$ cat src/rtl/ktms_afu_mmio_perfcnt.sv
// ktms_afu_mmio_perfcnt
// Bank of MMIO-readable/writable event counters for the AFU, with a control
// register holding a freeze bit and a self-clearing clear-all bit.
// The block decodes the raw MMIO command bus and returns exactly one
// valid/data pulse per accepted access (reads and writes alike), one cycle
// after the command. Data is zero whenever valid is low so the result can be
// OR-combined with other responders.
//
// Bus bit numbering: the MMIO buses use big-endian bit naming, so bit 0 is
// the MSB. In this file all vectors are declared [N-1:0], which means
//   IBM bit 63 (LSB)      == bit 0 here
//   IBM bits [0:31]       == bits [63:32] here (selected by an even address)
//   IBM bits [32:63]      == bits [31:0]  here (selected by an odd address)
// Control register: freeze is IBM bit 63 (bit 0 here), clear-all is IBM
// bit 62 (bit 1 here).
//
// Optional build macro: KTMS_PERFCNT_CLR_ON_RD_EN
//   defined   -> a 64-bit (dw=1) read of a counter also clears it; an
//                increment arriving in the same cycle is kept (counter = 1)
//   undefined -> reads never change state

module ktms_afu_mmio_perfcnt #(
    parameter int          mmiobus_awidth  = 28,
    parameter int          mmio_addr_width = 24,
    parameter int          ncnt            = 8,
    parameter int          cnt_width       = 48,
    parameter int unsigned base_addr       = 'h804800
) (
    input  logic                      clk,
    input  logic                      reset,
    input  logic [mmiobus_awidth-1:0] i_mmioabus,
    input  logic [63:0]               i_mmiodbus,
    input  logic [ncnt-1:0]           i_inc,
    output logic                      o_mmio_v,
    output logic [63:0]               o_mmio_d,
    output logic                      o_frozen
);

    // Register index width: counters 0..ncnt-1 plus the control register at ncnt
    localparam int IDXW = $clog2(ncnt + 1);

    // Inclusive word-address window covered by this block
    localparam logic [mmio_addr_width-1:0] WIN_LO = mmio_addr_width'(base_addr);
    localparam logic [mmio_addr_width-1:0] WIN_HI = mmio_addr_width'(base_addr + 2 * ncnt + 1);
    localparam logic [IDXW-1:0]            CTRL_IDX = IDXW'(ncnt);

    // Command fields
    logic                       cmdVld;
    logic                       cmdCfg;
    logic                       cmdRnw;
    logic                       cmdDw;
    logic [mmio_addr_width-1:0] cmdAddr;

    // Decode results
    logic            hit;
    logic            isCtrl;
    logic            hiHalf;
    logic [IDXW-1:0] regIdx;
    logic            wrEn;
    logic            ctrlWr;
    logic            clearAll;

    // Datapath
    logic [63:0] selView;
    logic [63:0] rdData;
    logic [63:0] wrView;

    // State
    logic [cnt_width-1:0] cnt_q [ncnt];
    logic [cnt_width-1:0] cnt_d [ncnt];
    logic                 freeze_q;
    logic                 freeze_d;
    logic                 mmioV_q;
    logic                 mmioV_d;
    logic [63:0]          mmioD_q;
    logic [63:0]          mmioD_d;

    // Split the command bus into its fields; vld is the most significant bit
    always_comb begin
        cmdVld  = i_mmioabus[mmiobus_awidth-1];
        cmdCfg  = i_mmioabus[mmiobus_awidth-2];
        cmdRnw  = i_mmioabus[mmiobus_awidth-3];
        cmdDw   = i_mmioabus[mmiobus_awidth-4];
        cmdAddr = i_mmioabus[mmio_addr_width-1:0];
    end

    // Address decode: window hit, register index (word pair), and half select
    always_comb begin
        hit      = cmdVld & ~cmdCfg & (cmdAddr >= WIN_LO) & (cmdAddr <= WIN_HI);
        regIdx   = IDXW'((cmdAddr - WIN_LO) >> 1);
        isCtrl   = (regIdx == CTRL_IDX);
        hiHalf   = ~cmdAddr[0];
        wrEn     = hit & ~cmdRnw;
        ctrlWr   = wrEn & isCtrl;
    end

    // 64-bit view of the addressed register as it stands this cycle
    always_comb begin
        selView = '0;
        if (isCtrl) begin
            selView = {63'd0, freeze_q};
        end else begin
            for (int k = 0; k < ncnt; k++) begin
                if (regIdx == IDXW'(k)) begin
                    selView = 64'(cnt_q[k]);
                end
            end
        end
    end

    // Read data formatting and write-merge: a 32-bit access replicates the
    // selected half on reads and replaces only that half on writes
    always_comb begin
        if (cmdDw) begin
            rdData = selView;
            wrView = i_mmiodbus;
        end else if (hiHalf) begin
            rdData = {2{selView[63:32]}};
            wrView = {i_mmiodbus[31:0], selView[31:0]};
        end else begin
            rdData = {2{selView[31:0]}};
            wrView = {selView[63:32], i_mmiodbus[31:0]};
        end
    end

    // Control register next state; clear-all is a pulse, never stored
    always_comb begin
        clearAll = ctrlWr & wrView[1];
        freeze_d = ctrlWr ? wrView[0] : freeze_q;
    end

    // Counter next state, priority: clear-all, MMIO write, (clear-on-read), increment
    always_comb begin
        for (int k = 0; k < ncnt; k++) begin
            logic sel;
            logic incOk;
            cnt_d[k] = cnt_q[k];
            sel      = hit & ~isCtrl & (regIdx == IDXW'(k));
            incOk    = i_inc[k] & ~freeze_q;
            if (clearAll) begin
                cnt_d[k] = '0;
            end else if (sel & ~cmdRnw) begin
                cnt_d[k] = wrView[cnt_width-1:0];
`ifdef KTMS_PERFCNT_CLR_ON_RD_EN
            end else if (sel & cmdRnw & cmdDw) begin
                cnt_d[k] = incOk ? cnt_width'(1) : '0;
`endif
            end else if (incOk) begin
                cnt_d[k] = cnt_q[k] + cnt_width'(1);
            end
        end
    end

    // Response next state: one pulse per hit, data only for reads
    always_comb begin
        mmioV_d = hit;
        mmioD_d = (hit & cmdRnw) ? rdData : 64'd0;
    end

    // State registers; reset overrides any command or increment in the same cycle
    always_ff @(posedge clk) begin
        if (reset) begin
            for (int k = 0; k < ncnt; k++) begin
                cnt_q[k] <= '0;
            end
            freeze_q <= 1'b0;
            mmioV_q  <= 1'b0;
            mmioD_q  <= 64'd0;
        end else begin
            for (int k = 0; k < ncnt; k++) begin
                cnt_q[k] <= cnt_d[k];
            end
            freeze_q <= freeze_d;
            mmioV_q  <= mmioV_d;
            mmioD_q  <= mmioD_d;
        end
    end

    // Outputs come straight from registers
    always_comb begin
        o_mmio_v = mmioV_q;
        o_mmio_d = mmioD_q;
        o_frozen = freeze_q;
    end

endmodule

$ cat config.mk
export PLATFORM = asap7
export DESIGN_NAME = ktms_afu_mmio_perfcnt
export DESIGN_NICKNAME = d
export VERILOG_FILES = /design/src/rtl/ktms_afu_mmio_perfcnt.sv
export SDC_FILE = /design/constraint.sdc
export NUM_CORES = 2
export LEC_CHECK = 0
export BUFFER_PORTS_ARGS = -buffer_cell BUFx2_ASAP7_75t_R
export CAP_MARGIN = 30
export CORE_AREA = 1 1 31.4 31.6
export CORNER = BC
export CTS_CLUSTER_DIAMETER = 30
export DETAILED_ROUTE_END_ITERATION = 16
export DIE_AREA = 0 0 32.4 32.6
export PLACE_DENSITY = 0.64
export SYNTH_ARGS = -nofsm -noshare
export SYNTH_HDL_FRONTEND = slang
export SYNTH_SLANG_ARGS = --single-unit
$ cat constraint.sdc
# times in ps, capacitances in fF
create_clock -name clk -period 470 [get_ports clk]
set_clock_uncertainty 10 [all_clocks]
set_input_delay 70.5 -clock clk [delete_from_list [all_inputs] [get_ports clk]]
set_output_delay 70.5 -clock clk [all_outputs]
set_load 5 [all_outputs]
# == After elaboration in Yosys (flattened, before gate mapping) ==
# Memories as Yosys holds them, arrays and structs flattened.
# Index checks and enable logic that the tools add are counted.
# W data, S select, Z words.
# totals
in_bits,102
ff_bits,66
n_memories,1
ramBits,384
# classes
n_eq_ne,8
n_mux,48
addsub,9
n_reduce_logical,2
magnitude_cmp,2
bitwise,45
# mem_list
name,words,width,rd,rd_ports_with_merged_regs,wr,line_no,source
cnt_q,8,48,8,0,8,69,logic [cnt_width-1:0] cnt_q [ncnt];
# ops
op,n
$mux W48,35
$mux W64,10
$add A48 B1 Y48 const B,8
$and A1 B1 Y1,32
$ge A24 B24 Y1 const B,1
$le A24 B24 Y1 const B,1
$eq A4 B3 Y1 const B,4
$eq A4 B2 Y1 const B,2
$or A1 B1 Y1,8
$not A1 Y1,5
$sub A5 B1 Y5 const B,1
$eq A4 B1 Y1 const B,1
$eq A4 B4 Y1 const B,1
$logic_not A4 Y1,1
$mux W1,3
$reduce_or A2 Y1,1

# == Depth between registers and ports, before layout ==
# depth
word_depth,16
mapped_depth,12

# == Worst setup path after synthesis ==
# No wires, ideal clock.
# synth_path
path_type,input port to flip-flop
startpoint,in i_mmioabus[4]
endpoint,"mem cnt_q[3][21], in the netlist cnt_q[0][165]"
arrival_ps,285.9
slack_ps,159.0
required_ps,445.0
n_path_buf,6
path_stages,11
cell_sequence,BUFx3 OR2x2 BUFx3 OR2x2 BUFx3 BUFx3 OR4x1 BUFx3 BUFx3 NOR2x1 OA21x2
# synth_rtl
element,line_no,source
from (decl),31,"input logic [mmiobus_awidth-1:0] i_mmioabus,"
to (decl),69,

==> results.cfg <==
[synth]
ys.flop_type = DFFHQNx1
synth_top_area_share_pct = 31.10
synth_area_um2 = 422.0
syn-num-nets = 3463
synth_common_cells = 450 x DFFHQNx1, 306 x AND2x2, 237 x OR4x1, 231 x OR3x1, 210 x OA21x2
yosys.area.top_type = DFFHQNx1
netlist_instances = 3361
async_flop_share_pct = 0
avgSynthCellArea_um2 = 0.1255
ys_types = 39
yosys-top-cells-area = DFFHQNx1 31%, AND2x2 6.3%, OR4x1 5.7%, OA21x2 5.1%, OR3x1 4.8%
synth_most_common_cell = DFFHQNx1
seq_area_frac_synth_pct = 31.10
synth-seq-cells = 450
yosys_warnings = 1

[placed_design]
io_buffers = 151
dp_cells = 3633
dp_worst_setup_slack_ps = 47.17
dp_hpwl_um = 10990
gp_congestion = 0.6462

[final_layout]
stdcell_count = 3681
antennaDiodeCount = 0
fillerInstances = 4894
drive_above_1_share_pct = 37.76
syn_to_final_growth_pct = 4.834
nets = 3481
register_area_um2 = 131.2
multi_input_area_um2 = 265.1
post-route-util_pct = 47.78

[worst_setup_path]
cp_slowest_stage_delay_ps = 67
crit_chain = BUFx2 -> INVx1 -> OR4x2 -> OA222x2 -> AO31x2 -> OA21x2 -> BUFx24 -> OA211x2
cp_slowest_cell = OA211x2
start_kind = primary input
worstPathArrival_ps = 452
worstSetupPathType = primary input to flop
path_max_fanout = 107
worstSetupEndpointType = flop
cp.required_ps = 533

[cts]
cts_setup_buffers = 0
cts-htree-levels = 1
clk_pin_slew_worst_paths_ps = 15
tritoncts = done
numClockSinks = 450
cts_hold_buf = 0
cts-root-buf = BUFx8
cts_resized = 0
cts_inserted_buffers = 26
clkLatencyLatePin_ps = 81
cts_max_path_buffers = 3

[route]
wire_per_inst_um = 3.957
vias = 35080
viasPerCell = 9.531
drc_errors = 0
drt_wl_total_um = 14560
drt_iter0_markers = 761
firstDrtPassIters = 6
ant_nets = 0

[floorplanning]
die_h_um = 32.60
ios = 168
die_w_um = 32.40
die_area_um2 = 1056
core_area_um2 = 925.9
start_util_pct = 45.57
std_cell_rows = 113

[timing]
setup_viol = 0
fin_ws_ps = 80.82
tightestPinTransition_ps = 166.5
max_freq_mhz = 2570
slew_viol_final = 0
fin_crit_sh_pct = 82.80
final.setup.tns_ps = 0
hold_violations = 0
layout_min_cycle_time_ps = 389.2
slew-limit-headroom_pct = 47.96
rsz0062_at_grt = no

[global_route]
grt_util_all_layers_pct = 15.73
grt.overflow.total = 0
grt_max_degree = 108
grt_pass1_vias = 28690
grt_pass1_wl_um = 19700

[power]
p_sw_w = 0.0007442
combPwrFrac_pct = 8.7
p_leak_nw = 305.3
switching_share_pct = 25.71
power_w = 0.002895
sequentialPowerShare_pct = 50.6
internal_power_w = 0.002150
ir_worst_vdd_mv = 3.582
powerDensity_nw_per_um2 = 6544
clkPwrFrac_pct = 40.8

[run]
drv_cap = 0

[hold_path]
hold_class = primary input to flop

[status]
status = complete, no violations
[layer usage]
metal | global-route usage [%] | routed length, um | up-vias
M7 | 0 | 0 | -
M6 | 0 | 8 | 0
M5 | 2.529 | 390 | 10
M4 | 6.912 | 2291 | 282
M3 | 31.57 | 6884 | 3078
M2 | 35.79 | 4989 | 19510
M1 | - | - | 12200
[final timing paths]
path	slack, ps	depth (start not counted)	startpoint	to
worst max-delay path	81	8	i_mmioabus[1]	cnt_q[1][22]
worst min-delay path	11	3	reset	o_mmio_v
worst max register to register	109	8	o_frozen	cnt_q[0][22]
worst min register to register	43	2	cnt_q[0][126]	cnt_q[0][126]
[state kept, by name (all words and copies together) (netlist names)]
register	cells
cnt_q	384
o_frozen	1
o_mmio_d	64
o_mmio_v	1
[area by class of cell]
cell class,instances,area share [%]
Tap cell,283,1.866
Sequential cell,450,29.66
Inverter,108,1.068
Multi-Input combinational cell,2537,59.92
Clock buffer,40,2.294
Clock inverter,7,0.2011
Timing Repair Buffer,256,4.987
[critical path: cells and delay by family]
family | cells | cell delay, ps
AOI/OAI and AO/OA | 4 | 169
buffers and inverters | 3 | 88
and+or+nand+nor | 1 | 64
[metrics by stage]
| step | cell area, um2 | hold slack [ps] |
|---|---|---|
| 3_3_place_gp | 431.1 | 41.86 |
| 2_1_floorplan | 422.0 | 40.35 |
| 5_1_grt | 442.4 | 5.804 |
| 3_5_place_dp | 431.1 | 41.77 |
| 6_report | 442.4 | 10.52 |
| 4_1_cts | 442.2 | 6.389 |
[cells by family (layout without fill, tap and decap cells)]
| family | Yosys count | count (layout) | share of synthesized area [%] |
|---|---|---|---|
| simple gates | 1528 | 1528 | 33.30 |
| buf+inv | 374 | 411 | 6.102 |
| xor+xnor | 166 | 166 | 6.316 |
| compound gates | 843 | 843 | 23.18 |
| flops | 450 | 450 | 31.10 |
[power groups by stage]
stage | registers [W] | logic (W) | clock network (W)
after floorplan | 0.00151 | 0.000183 | 0
after global placement | 0.00151 | 0.000243 | 0
after detailed placement | 0.00151 | 0.000243 | 0
after CTS | 0.00147 | 0.000244 | 0.00117
after global routing | 0.00146 | 0.000254 | 0.00122
final | 0.00146 | 0.000251 | 0.00118
[layout by cell type (no fill, tap or decap), types with 19 or more instances in the layout]
cell type  count
OR5x1         79
OAI21x1      105
AOI21x1       32
AND3x1       175
NAND2x1      205
NOR2x1       157
OAI22x1      127
OA211x2      139
BUFx16f       23
XNOR2x2       43
OA22x2        39
AND4x1        21
BUFx3         79
XOR2x2       121
INVx1        108
OA21x2       210
AO32x1        19
BUFx6f        24
DFFHQNx1     450
OR3x1        229
OR2x2         99
AO21x1       135
AND2x2       306
BUFx2        157
OR4x1        234
Power figures use the tool's default switching activity.
